$ cat config.mk
export PLATFORM = asap7
export DESIGN_NAME = xif_result_buffer
export DESIGN_NICKNAME = d
export VERILOG_FILES = /design/src/rtl/xif_result_buffer.sv
export SDC_FILE = /design/constraint.sdc
export NUM_CORES = 1
export LEC_CHECK = 0
export ABC_CLOCK_PERIOD_IN_PS = 580
export BUFFER_PORTS_ARGS = -buffer_cell BUFx2_ASAP7_75t_R
export CAP_MARGIN = 20
export CORE_UTILIZATION = 55
export CORNER = TC
export CTS_CLUSTER_SIZE = 30
export DETAILED_ROUTE_END_ITERATION = 8
export GPL_TIMING_DRIVEN = 0
export PLACE_DENSITY = 0.77
export SYNTH_ARGS = -nofsm -noshare
export SYNTH_HDL_FRONTEND = slang
export SYNTH_SLANG_ARGS = --single-unit
$ cat constraint.sdc
# times in ps, capacitances in fF
create_clock -name ck -period 580 [get_ports ck]
set_input_delay 116 -clock ck [delete_from_list [all_inputs] [get_ports ck]]
set_output_delay 116 -clock ck [all_outputs]
set_load 2 [all_outputs]
$ cat src/rtl/xif_result_buffer.sv
// In-order result FIFO feeding the CORE-V-XIF result channel; tracks busy IDs, flags duplicate pushes.
// Optional same-cycle bypass when empty is enabled by defining XIF_RESULT_BYPASS_EN.
module xif_result_buffer #(
  parameter int X_ID_WIDTH  = 4,
  parameter int X_RFW_WIDTH = 32,
  parameter int DEPTH       = 4
) (
  input  logic                         ck,
  input  logic                         rst,
  input  logic                         in_valid,
  output logic                         in_ready,
  input  logic [X_ID_WIDTH-1:0]        in_id,
  input  logic [X_RFW_WIDTH-1:0]       in_data,
  input  logic [4:0]                   in_rd,
  output logic                         result_valid,
  input  logic                         result_ready,
  output logic [X_ID_WIDTH-1:0]        result_id,
  output logic [X_RFW_WIDTH-1:0]       result_data,
  output logic [4:0]                   result_rd,
  output logic [$clog2(DEPTH+1)-1:0]   count,
  output logic [2**X_ID_WIDTH-1:0]     id_busy,
  output logic                         dup_err
);
  localparam int PW  = $clog2(DEPTH);
  localparam int CW  = $clog2(DEPTH+1);
  localparam int NID = 2**X_ID_WIDTH;
  localparam logic [CW-1:0] FULL = CW'(DEPTH);

  logic [X_ID_WIDTH-1:0]  r_id_mem   [DEPTH];
  logic [X_RFW_WIDTH-1:0] r_data_mem [DEPTH];
  logic [4:0]             r_rd_mem   [DEPTH];
  logic [PW-1:0]          r_wr_ptr, r_rd_ptr;
  logic [CW-1:0]          r_count;
  logic [NID-1:0]         r_id_busy;
  logic                   r_dup_err;

  logic                   w_byp, w_byp_take, w_push, w_pop, w_store, w_deq;
  logic [NID-1:0]         w_busy_nxt;

  assign in_ready = (r_count != FULL);
  assign count    = r_count;
  assign id_busy  = r_id_busy;
  assign dup_err  = r_dup_err;

`ifdef XIF_RESULT_BYPASS_EN
  assign w_byp        = (r_count == '0) & in_valid;
  assign result_valid = (r_count != '0) | w_byp;
  assign result_id    = w_byp ? in_id   : r_id_mem[r_rd_ptr];
  assign result_data  = w_byp ? in_data : r_data_mem[r_rd_ptr];
  assign result_rd    = w_byp ? in_rd   : r_rd_mem[r_rd_ptr];
`else
  assign w_byp        = 1'b0;
  assign result_valid = (r_count != '0);
  assign result_id    = r_id_mem[r_rd_ptr];
  assign result_data  = r_data_mem[r_rd_ptr];
  assign result_rd    = r_rd_mem[r_rd_ptr];
`endif

  assign w_push     = in_valid & in_ready;
  assign w_pop      = result_valid & result_ready;
  // A bypassed result consumed in the same cycle never touches storage.
  assign w_byp_take = w_byp & result_ready;
  assign w_store    = w_push & ~w_byp_take;
  assign w_deq      = w_pop & ~w_byp_take;

  always_comb begin
    w_busy_nxt = r_id_busy;
    if (w_deq)   w_busy_nxt[r_id_mem[r_rd_ptr]] = 1'b0;
    if (w_store) w_busy_nxt[in_id] = 1'b1;
  end

  always_ff @(posedge ck) begin
    if (w_store) begin
      r_id_mem[r_wr_ptr]   <= in_id;
      r_data_mem[r_wr_ptr] <= in_data;
      r_rd_mem[r_wr_ptr]   <= in_rd;
    end
  end

  always_ff @(posedge ck) begin
    if (rst) begin
      r_wr_ptr  <= '0;
      r_rd_ptr  <= '0;
      r_count   <= '0;
      r_id_busy <= '0;
      r_dup_err <= 1'b0;
    end else begin
      if (w_store) r_wr_ptr <= r_wr_ptr + PW'(1);
      if (w_deq)   r_rd_ptr <= r_rd_ptr + PW'(1);
      r_count   <= r_count + CW'(w_store) - CW'(w_deq);
      r_id_busy <= w_busy_nxt;
      if (w_push && r_id_busy[in_id]) r_dup_err <= 1'b1;
    end
  end
endmodule
## Word level (Yosys, flattened, before mapping)

Memory sizes are Yosys's and may differ from the RTL's. A register that Yosys moved wholly into a read port is not among the register bits.
Cells that the tools add are included.
W data, S select, Z words.

| storage, ports and cells | value |
|---|---|
| flip-flop bits (word level) | 24 |
| bits in writable memories | 164 |
| bits of input ports | 45 |
| output and inout bits | 63 |
| word-level logic and storage cells | 42 |
| memories | 3 |

| operators by class | value |
|---|---|
| add/sub/neg operators | 4 |
| order comparisons | 4 |
| equal/unequal tests | 1 |
| muxes and demuxes | 16 |
| bitwise logic cells | 5 |
| reduce and logical (&&, ||, !) cells | 4 |

Memory list:

| memory | words | width | rd ports | clocked after Yosys merged registers in | wr ports | RTL line | RTL |
|---|---|---|---|---|---|---|---|
| r_data_mem | 4 | 32 | 1 | 1 | 1 | 30 | `logic [X_RFW_WIDTH-1:0] r_data_mem [DEPTH];` |
| r_rd_mem | 4 | 5 | 1 | 1 | 1 | 31 | `logic [4:0] r_rd_mem [DEPTH];` |
| r_id_mem | 4 | 4 | 1 | 1 | 1 | 29 | `logic [X_ID_WIDTH-1:0] r_id_mem [DEPTH];` |

Operators by type and width:

| kind | number |
|---|---|
| $mux W16 | 2 |
| $and A16 B16 Y16 | 1 |
| $not A16 Y16 | 1 |
| $or A16 B16 Y16 | 1 |
| $mux W2 | 6 |
| $lt A4 B5 Y1 const B | 2 |
| $demux W1 S4 | 2 |
| $ge A4 B1 Y1 const B | 2 |
| $mux W1 | 5 |
| $add A2 B1 Y2 const B | 2 |
| $bmux W1 S4 | 1 |
| $add A3 B1 Y3 | 1 |
| $logic_and A1 B1 Y1 | 3 |
| $ne A3 B3 Y1 const B | 1 |
| $reduce_bool A3 Y1 | 1 |
| $sub A3 B1 Y3 | 1 |
| $and A1 B1 Y1 | 2 |

## Longest topological paths before layout

Gate-level depths: netlist of the first run.

| depth | value |
|---|---|
| word-level depth | 9 |
| gate-level depth with buffers | 9 |
| mapped depth without buffers | 8 |

## Worst setup path after synthesis of the first run

Ideal clock, no wire load.

| timing path | value |
|---|---|
| path type | register to output |
| start point | register (tool-made name) |
| end point | output result_data[10] |
| arrival | 236.5 ps |
| data required time | 464.0 ps |
| slack | 227.5 ps |
| cell stages (with the launch flop) | 8 |
| path buffers | 4 |
| path through | DFFHQNx1 > BUFx6f > BUFx12f > BUFx2 > BUFx2 > NAND2x1 > OA211x2 > AO21x1 |

RTL lines:

| what | RTL line | RTL |
|---|---|---|
| end: declaration | 18 | `output logic [X_RFW_WIDTH-1:0] result_data,` |

==> results of run 1 <==
## worst max path at each step
stage          from               to  slack, ps
2_1_floorplan  flop  result_data[10]        228
6_report       flop  result_data[25]         87
5_1_grt        flop     result_rd[0]         75
3_5_place_dp   flop     result_rd[1]        179
4_1_cts        flop     result_rd[1]         86
3_3_place_gp   flop     result_rd[1]        182
## registers in the layout, summed over array words and instances, names as in the netlist, named ones only
signal and cells:
r_data_mem 128, r_rd_mem 20, id_busy 16, r_id_mem 16, count 3, r_rd_ptr 2, r_wr_ptr 2, dup_err 1
## cell usage after synthesis, types with 2 or more instances
cell type and count:
AND2x2 14, AND3x1 10, AND4x1 6, AND5x1 2, AO211x2 5, AO21x1 206, AOI211x1 7, AOI21x1 9
AOI221x1 3, BUFx2 51, BUFx3 22, DFFHQNx1 190, INVx1 71, NAND2x1 60, NOR2x1 171, OA211x2 54
OA21x2 7, OAI21x1 40, OR2x2 42, OR3x1 6, OR4x1 2, OR5x1 4, XNOR2x2 5
## routing by layer
metal  share of wire (%)  vias to the layer above
M1                     -                     3564
M2                    38                     4869
M3                    48                      573
M4                    11                       87
M5                   2.7                        4
M6                  0.18                        0
M7                     0                        -
## worst max-delay path, stage by stage (launching register included)
cell and delay, ps:
DFFHQNx1 56, BUFx6f 25, BUFx12f 20, BUFx2 33
BUFx2 52, NAND2x1 14, OA211x2 37, AO21x1 24
BUFx2 23
## final cells by class
type / instances / area [um2]
clock buffers: 21 / 4.88
inverters: 73 / 3.24
flip-flops and latches: 190 / 55.4
clock inverters: 11 / 2.29
plain buffers: 75 / 6.05
repair buffers: 106 / 7.73
fillers: 1263 / 83.8
multi-input cells: 659 / 63.6
well taps: 112 / 3.27
## cells by family after synthesis
kind of cell | Yosys count
AO/OA/AOI/OAI | 334
XOR/XNOR | 6
adder cells (fa/ha/maj) | 1
buffers and inverters | 148
flip-flops | 190
AND/OR/NAND/NOR | 318
## power by group through the flow
| stage | clock (mW) | combinational, mW | sequential, mW |
|---|---|---|---|
| detailed placement | 0 | 0.788 | 0.870 |
| global route | 0.365 | 0.830 | 0.866 |
| floorplan | 0 | 0.640 | 0.858 |
| finish | 0.352 | 0.791 | 0.856 |
| global placement | 0 | 0.781 | 0.869 |
| CTS | 0.353 | 0.792 | 0.856 |
==> metrics.csv, run 1 <==
metric,value,unit
synth top area cells,"DFFHQNx1 (43%), AO21x1 (14%), NOR2x1 (12%)",
# placed instances,1215,
M2 Use GR,26.4,%
number of H-tree levels,4,
sequential share of the synthesized area,43.2,%
vias in the first global route,8528,
HPWL after DPL,1.94,mm
Die X,17.3,um
Tmin final,493,ps
number of port buffers,106,
Worst Skew,5.73,ps
wl on M2,1.06,mm
routing usage on M3,22.8,%
Logic pwr share,39.6,%
synthesized-area fraction occupied by adder cells,0.159,%
Util after Layout,63.6,%
number of diodes,0,
pins over their slew limit,0,
Initial Util,55.7,%
Tightest Hold Check Type,in2reg,
Longest Clk Path Bufs,2,
async set-or-reset flop fraction in the synthesized netlist,0,%
All-Layer GR Usage,11.3,%
later-pin clock latency in the skew report,85,ps
Startpoint Class,flop,
Clock transition at path regs,19,ps
Cells after Synth,997,
Sw Pwr,0.669,mW
cts bufs inserted,17,
post-CTS setup buffer count,0,
Reg-to-Reg End,count[2],
die span in y,17.3,um
Crit Path Max Fanout,10,
post-route cell area,146,um2
Clk network pwr share,17.6,%
vias,9097,
Final TNS setup,0,ps
Wirelength per Cell,2.25,um
number of synthesized register bits,190,
Mean Syn Cell Area,0.129,um2
Hold Path Sink,r_data_mem[1][18],
Cell Rows,56,
most common flop cell mapped by yosys,DFFHQNx1,
P_leak,124,nW
Worst Tran Pin Value,70.8,ps
hold-fix buffer count after cts,0,
reg-to-reg critical path startpoint,count[1],
Sequential Power Share,42.8,%
unrepaired setup endpoints after global routing,no,
YS warnings,1,
final hold slack,53.9,ps
synth unique cells,33,
Layout area overhead,14.2,%
Synth area leader,DFFHQNx1,
Critical Path Sink Type,output port,
Hold Path Depth,2,
Hold Fails Final Rpt,0,
drt initial violations,257,
Final Power,2.00,mW
placed instance area,139,um2
DP Worst Slack,179,ps
M3 Routed Length,1.35,mm
I/O pins,108,
WP data required,464,ps
Setup CP Type,reg2out,
Vias/cell,7.30,
first-pass GRT wire length,4.31,mm
Final nets,1168,
internal power,1.33,mW
flop-to-flop setup slack,224,ps
GR M4 Demand/Resource,3.06,%
Most Crowded Layer GR,M2,
Mapped Area,128,um2
switch share,33.4,%
Slew headroom,77.9,%
post-route insts no fill,1247,
CTS tree,done,
Post-CTS Resized,0,
Max Clk Rate,2030,MHz
GP Congestion,0.576,
global route total overflow,0,
post-synthesis simple-gate area fraction,22.0,%
Routed Antenna Nets,0,
Syn Nets,1043,
MaxCap Viol Count,0,
CTS Root Cell,BUFx4,
status,"complete, no violations",
R2R cell count,9,
main combinational cell family by area after synthesis,compound AO/OA/AOI/OAI gates,
WL M4,308,um
Max VDD drop,3980,uV
xor/xnor cell area share of the yosys netlist,0.750,%
largest net degree at the start of global routing,19,
share of cells above drive strength 1,30.4,%
Die ar.,298,um2
final setup fails,0,
pwr dens,13700,nW/um2
WL final,2.81,mm
First-pass DRT Iterations,4,
top cell type's share of synthesized area,43.2,%
# clock sinks,190,
min setup slack post-route,87.1,ps
DRC,0,
Core ar.,230,um2
Hold Crit Start,in_data[18],
final worst path period share,85.0,%
most frequent cells in the layout,"AO21x1 (206), DFFHQNx1 (190), NOR2x1 (171)",
Compound-Gate Fraction of Synth Area,26.7,%
"most common cell after layout, fill and taps aside",AO21x1,
CP Data Arrival Time,377,ps
Power figures use the tool's default switching activity.
==> inputs of run 2 (changes only) <==
ABC_AREA = 1   (was unset)
ABC_CLOCK_PERIOD_IN_PS = 412   (was 580)
CORE_UTILIZATION = 53   (was 55)
PLACE_DENSITY = 0.78   (was 0.77)
clock period = 412 ps   (was 580 ps; I/O delays follow)
==> metrics.csv, run 2 <==
metric,value,unit,change
Tightest Hold Check Type,in2reg,,
crit-path cells,BUFx3 -> INVx3 -> BUFx4f -> BUFx6f -> AO21x1 -> AO21x1 -> NAND2x1 -> BUFx2,,
Syn Nets,1016,,-2.6%
status,"complete, no violations",,
Synth area leader,DFFHQNx1,,
Reg-to-Reg End,r_data_mem[0][28],,
GP Congestion,0.573,,-0.57%
Routed Antenna Nets,0,,unchanged
number of diodes,0,,unchanged
synth unique cells,27,,-18%
number of port buffers,104,,-1.9%
Crit Path Max Fanout,11,,+1
vias,8865,,-2.6%
Top delay family on crit path,buffers and inverters,,
I/O pins,108,,unchanged
P_leak,128,nW,+3.0%
post-route insts no fill,1219,,-2.2%
WP data required,330,ps,-134 ps
Hold Path Sink,r_data_mem[2][20],,
hold-fix buffer count after cts,0,,unchanged
Final nets,1140,,-2.4%
MaxCap Viol Count,0,,unchanged
Hold Crit Start,in_data[20],,
sequential share of the synthesized area,43.9,%,+0.68 points
most frequent CP cell,AO21x1,,
top-count cell post-synth,AO21x1,,
flop-to-flop setup slack,100,ps,-124 ps
Core ar.,233,um2,+1.1%
largest net degree at the start of global routing,18,,-1
Mean Syn Cell Area,0.130,um2,+1.2%
All-Layer GR Usage,10.8,%,-0.48 points
unrepaired setup endpoints after global routing,no,,
final setup fails,0,,unchanged
most frequent cells in the layout,"AO21x1 (231), DFFHQNx1 (190), NAND2x1 (167)",,
share of cells above drive strength 1,27.5,%,-2.9 points
# clock sinks,190,,unchanged
Hold Path Depth,2,,unchanged
pwr dens,19200,nW/um2,+41%
# placed instances,1186,,-2.4%
DRC,0,,unchanged
synth top area cells,"DFFHQNx1 (44%), AO21x1 (16%), NAND2x1 (12%)",,
Top reg by flops,r_data_mem,,
Longest Clk Path Bufs,2,,unchanged
CTS Root Cell,BUFx4,,
die span in y,17.4,um,+0.95%
cts bufs inserted,17,,unchanged
number of synthesized register bits,190,,unchanged
most common flop cell mapped by yosys,DFFHQNx1,,
global route total overflow,0,,unchanged
Vias/cell,7.27,,-0.31%
Setup CP Type,reg2out,,
max FFs per register,128,,unchanged
Layout area overhead,14.6,%,
CP max stage delay,59,ps,+3 ps
biggest regs,"r_data_mem x128, r_rd_mem x20",,
"most common cell after layout, fill and taps aside",AO21x1,,
Initial Util,54.3,%,-1.4 points
Max VDD drop,5910,uV,+48%
Clock transition at path regs,20,ps,about the same
Mapped Area,126,um2,-1.6%
Startpoint Class,flop,,
FILL cells,1284,,+1.7%
Tmin final,403,ps,
First-pass DRT Iterations,4,,unchanged
Die ar.,304,um2,+1.9%
Final TNS setup,0,ps,unchanged
YS warnings,1,,unchanged
Hold Fails Final Rpt,0,,unchanged
Cell Rows,56,,unchanged
later-pin clock latency in the skew report,86,ps,about the same
first-pass GRT wire length,4.15,mm,-3.7%
Worst Skew,6.00,ps,+0.263 ps
Wirelength per Cell,2.24,um,-0.29%
reg-to-reg critical path startpoint,count[1],,
Util after Layout,62.2,%,-1.4 points
final hold slack,20.5,ps,-33.4 ps
R2R cell count,8,,-1
Max Clk Rate,2480,MHz,
vias in the first global route,8179,,-4.1%
async set-or-reset flop fraction in the synthesized netlist,0,%,unchanged
WL final,2.73,mm,-2.5%
pins over their slew limit,0,,unchanged
Final Power,2.78,mW,+39%
Commonest cells post-synth,"AO21x1 (231), DFFHQNx1 (190), NAND2x1 (167)",,
HPWL after DPL,1.88,mm,-2.8%
CP bufs+invs,5,,unchanged
Cells after Synth,970,,-2.7%
number of H-tree levels,4,,unchanged
Die X,17.4,um,+0.95%
final worst path period share,97.8,%,
CTS tree,done,,
Critical Path Sink Type,output port,,
top cell type's share of synthesized area,43.9,%,+0.68 points
drt initial violations,123,,-52%
CP max-delay cell,DFFHQNx1,,
Slew headroom,68.1,%,-9.8 points
Worst Tran Pin Value,102,ps,+31.3 ps
CP Data Arrival Time,320,ps,-56 ps
## run 2: cell count changes after synthesis, moves of 17 or more
| cell | previous run | this run |
|---|---|---|
| AO21x1 | 206 | 231 |
| INVx1 | 71 | 31 |
| OA211x2 | 54 | 0 |
| OR2x2 | 42 | 1 |
| AOI21x1 | 9 | 26 |
| NOR2x1 | 171 | 108 |
| OA21x2 | 7 | 85 |
| NAND2x1 | 60 | 167 |
## run 2: area by class of cell
cell class,instances,area (um2),share of cell area [%]
multi-input combinational,677,63.0,43.5
tap,112,3.27,2.26
clock buffer,24,5.13,3.54
sequential,190,55.4,38.3
buffer,67,6.93,4.78
clock inverter,8,1.56,1.08
inverter,34,1.57,1.09
timing repair buffer,107,7.87,5.44
## run 2: metal layers
layer	up-vias	track usage [%]	wire length (um)
M1	3459	-	-
M2	4804	24.9	1040
M3	516	22.3	1340
M4	86	3.02	271
M5	0	2.43	81
M6	0	0	0
M7	-	0	0
## run 2: where the power goes
| part | leakage, nW | switching [mW] | total (mW) | internal [mW] |
|---|---|---|---|---|
| Combinational | 76.2 | 0.556 | 1.15 | 0.596 |
| Clock | 8.96 | 0.219 | 0.493 | 0.275 |
| Sequential | 43.0 | 0.164 | 1.14 | 0.972 |
## run 2: kinds of logic after synthesis
kind of cell	Yosys count	share of synthesized area, %
AO/OA/AOI/OAI	374	28.3
buffers and inverters	103	6.21
adder cells (fa/ha/maj)	1	0.162
AND/OR/NAND/NOR	299	21.1
flip-flops	190	43.9
XOR/XNOR	3	0.381
## run 2: worst max-delay path by stage
stage / startpoint / end / slack, ps / depth (start not counted)
after floorplan: flop / result_data[0] / 111 / 7
after global placement: flop / result_data[28] / 66 / 8
after detailed placement: flop / result_rd[0] / 65 / 8
after CTS: flop / result_rd[1] / -6 / 7
after global routing: flop / result_data[31] / 0.8 / 8
final: flop / result_data[31] / 9 / 8
## run 2: timing repair
| action | CTS | global route |
|---|---|---|
| setup buffers | 2 | 0 |
| setup endpoints to repair | 33 | 33 |
| endpoints found under the hold margin | 0 | 0 |
| resized for setup | 16 | 23 |
| cloned | 0 | 1 |
## run 2: through the flow
stage	setup slack, ps	instance area [um2]
6_report	9.17	145
5_1_grt	0.806	145
4_1_cts	-6.17	144
3_5_place_dp	64.8	137
3_3_place_gp	65.7	137
2_1_floorplan	111	126
==> inputs of run 3 (changes only) <==
ABC_AREA = unset   (was 1)
==> metrics.csv, run 3 (same netlist as run 1, synthesis figures left out) <==
metric,value,unit,change
Layout area overhead,16.0,%,
reg-to-reg critical path startpoint,count[1],,
Clock transition at path regs,21,ps,about the same
Crit Path Max Fanout,7,,-4
HPWL after DPL,1.91,mm,+1.6%
vias in the first global route,8421,,+3.0%
vias,9134,,+3.0%
WP data required,330,ps,about the same
number of H-tree levels,4,,unchanged
flop-to-flop setup slack,54,ps,-46 ps
Worst Skew,5.19,ps,-0.805 ps
Reg-to-Reg End,count[2],,
DRC,0,,unchanged
Vias/cell,7.28,,about the same
Cell Rows,57,,+1.8%
Worst Tran Pin Value,73.3,ps,-28.7 ps
Wirelength per Cell,2.25,um,+0.36%
FILL cells,1245,,-3.0%
All-Layer GR Usage,11.1,%,+0.23 points
Util after Layout,62.4,%,+0.16 points
share of cells above drive strength 1,30.9,%,+3.4 points
cts bufs inserted,17,,unchanged
hold-fix buffer count after cts,0,,unchanged
# clock sinks,190,,unchanged
WL final,2.83,mm,+3.3%
status,"complete, no violations",,
global route total overflow,0,,unchanged
Hold Fails Final Rpt,0,,unchanged
final hold slack,19.2,ps,-1.33 ps
Slew headroom,77.1,%,+9.0 points
worst setup path end,result_rd[0],,
FF/Latch Area,55.4,um2,unchanged
Tightest Hold Check Type,in2reg,,
CP Data Arrival Time,321,ps,about the same
Die ar.,308,um2,+1.4%
first-pass GRT wire length,4.27,mm,+2.7%
Hold Path Depth,2,,unchanged
max FFs per register,128,,unchanged
Die X,17.6,um,+0.70%
Setup CP Type,reg2out,,
Initial Util,53.8,%,-0.49 points
Critical Path Sink Type,output port,,
drt initial violations,160,,+30%
largest net degree at the start of global routing,19,,+1
Max Clk Rate,2480,MHz,-0.10%
Max VDD drop,5550,uV,-6.1%
"most common cell after layout, fill and taps aside",AO21x1,,
biggest regs,"r_data_mem x128, r_rd_mem x20",,
final setup fails,0,,unchanged
P_leak,132,nW,+3.3%
Tmin final,403,ps,+0.421 ps
later-pin clock latency in the skew report,85,ps,about the same
CTS Root Cell,BUFx4,,
pwr dens,19200,nW/um2,about the same
Startpoint Class,flop,,
area taken by multi-input logic gates,63.7,um2,+0.97%
Final nets,1174,,+3.0%
unrepaired setup endpoints after global routing,yes,,
R2R cell count,9,,+1
number of port buffers,106,,+1.9%
Core ar.,239,um2,+2.5%
First-pass DRT Iterations,4,,unchanged
Routed Antenna Nets,0,,unchanged
pins over their slew limit,0,,unchanged
CTS tree,done,,
most frequent cells in the layout,"AO21x1 (206), DFFHQNx1 (190), NOR2x1 (171)",,
Top reg by flops,r_data_mem,,
MaxCap Viol Count,0,,unchanged
I/O pins,108,,unchanged
die span in y,17.6,um,+0.70%
GP Congestion,0.574,,+0.24%
number of diodes,0,,unchanged
Final Power,2.86,mW,+2.8%
final worst path period share,97.9,%,+0.10 points
Longest Clk Path Bufs,2,,unchanged
-- run 3: area by class of cell --
class | count | area share [%]
multi-input cells | 659 | 42.8
inverters | 73 | 2.21
flip-flops and latches | 190 | 37.2
clock inverters | 9 | 1.08
plain buffers | 73 | 4.82
repair buffers | 114 | 6.10
clock buffers | 23 | 3.54
well taps | 114 | 2.23
-- run 3: critical path, cell delays in order (launching register included) --
cell	delay, ps
DFFHQNx1	54
BUFx6f	24
BUFx12f	20
BUFx12f	21
BUFx12f	19
NAND2x1	8
OA211x2	34
AO21x1	27
BUFx3	22
-- run 3: power breakdown --
group | leakage, nW | switching [mW] | internal (mW) | total (mW)
clock network | 9.24 | 0.221 | 0.285 | 0.507
registers | 43.4 | 0.195 | 1.01 | 1.20
logic | 79.8 | 0.526 | 0.622 | 1.15
-- run 3: worst min path at each step --
| stage | start | to | slack [ps] |
|---|---|---|---|
| floorplan | id_busy[6] | id_busy[6] | 57 |
| global placement | id_busy[6] | id_busy[6] | 59 |
| detailed placement | id_busy[6] | id_busy[6] | 60 |
| CTS | in_data[14] | r_data_mem[2][14] | 19 |
| global route | in_data[12] | r_data_mem[0][12] | 15 |
| finish | in_data[19] | r_data_mem[1][19] | 19 |
-- run 3: what timing repair did --
item | in CTS | in global routing
endpoints found under the setup margin | 37 | 38
pin swaps | 0 | 0
gates cloned | 0 | 5
setup buffers | 2 | 1
resized for setup | 29 | 36
-- run 3: per-stage QoR --
stage,std cells,setup WS (ps),TNS [ps],area [um2]
2_1_floorplan,997,73.8,0,128
3_3_place_gp,1217,50.9,0,139
3_5_place_dp,1217,50.3,0,139
4_1_cts,1249,0.517,0,147
5_1_grt,1255,-1.32,-9.20,149
6_report,1255,8.75,0,149
-- run 3: metal layers --
| layer | wire (um) | up-vias | global-route usage [%] |
|---|---|---|---|
| M7 | 0 | - | 0 |
| M6 | 0 | 0 | 0 |
| M5 | 76 | 0 | 2.63 |
| M4 | 316 | 88 | 2.76 |
| M3 | 1340 | 592 | 21.5 |
| M2 | 1100 | 4878 | 27.2 |
| M1 | - | 3576 | - |
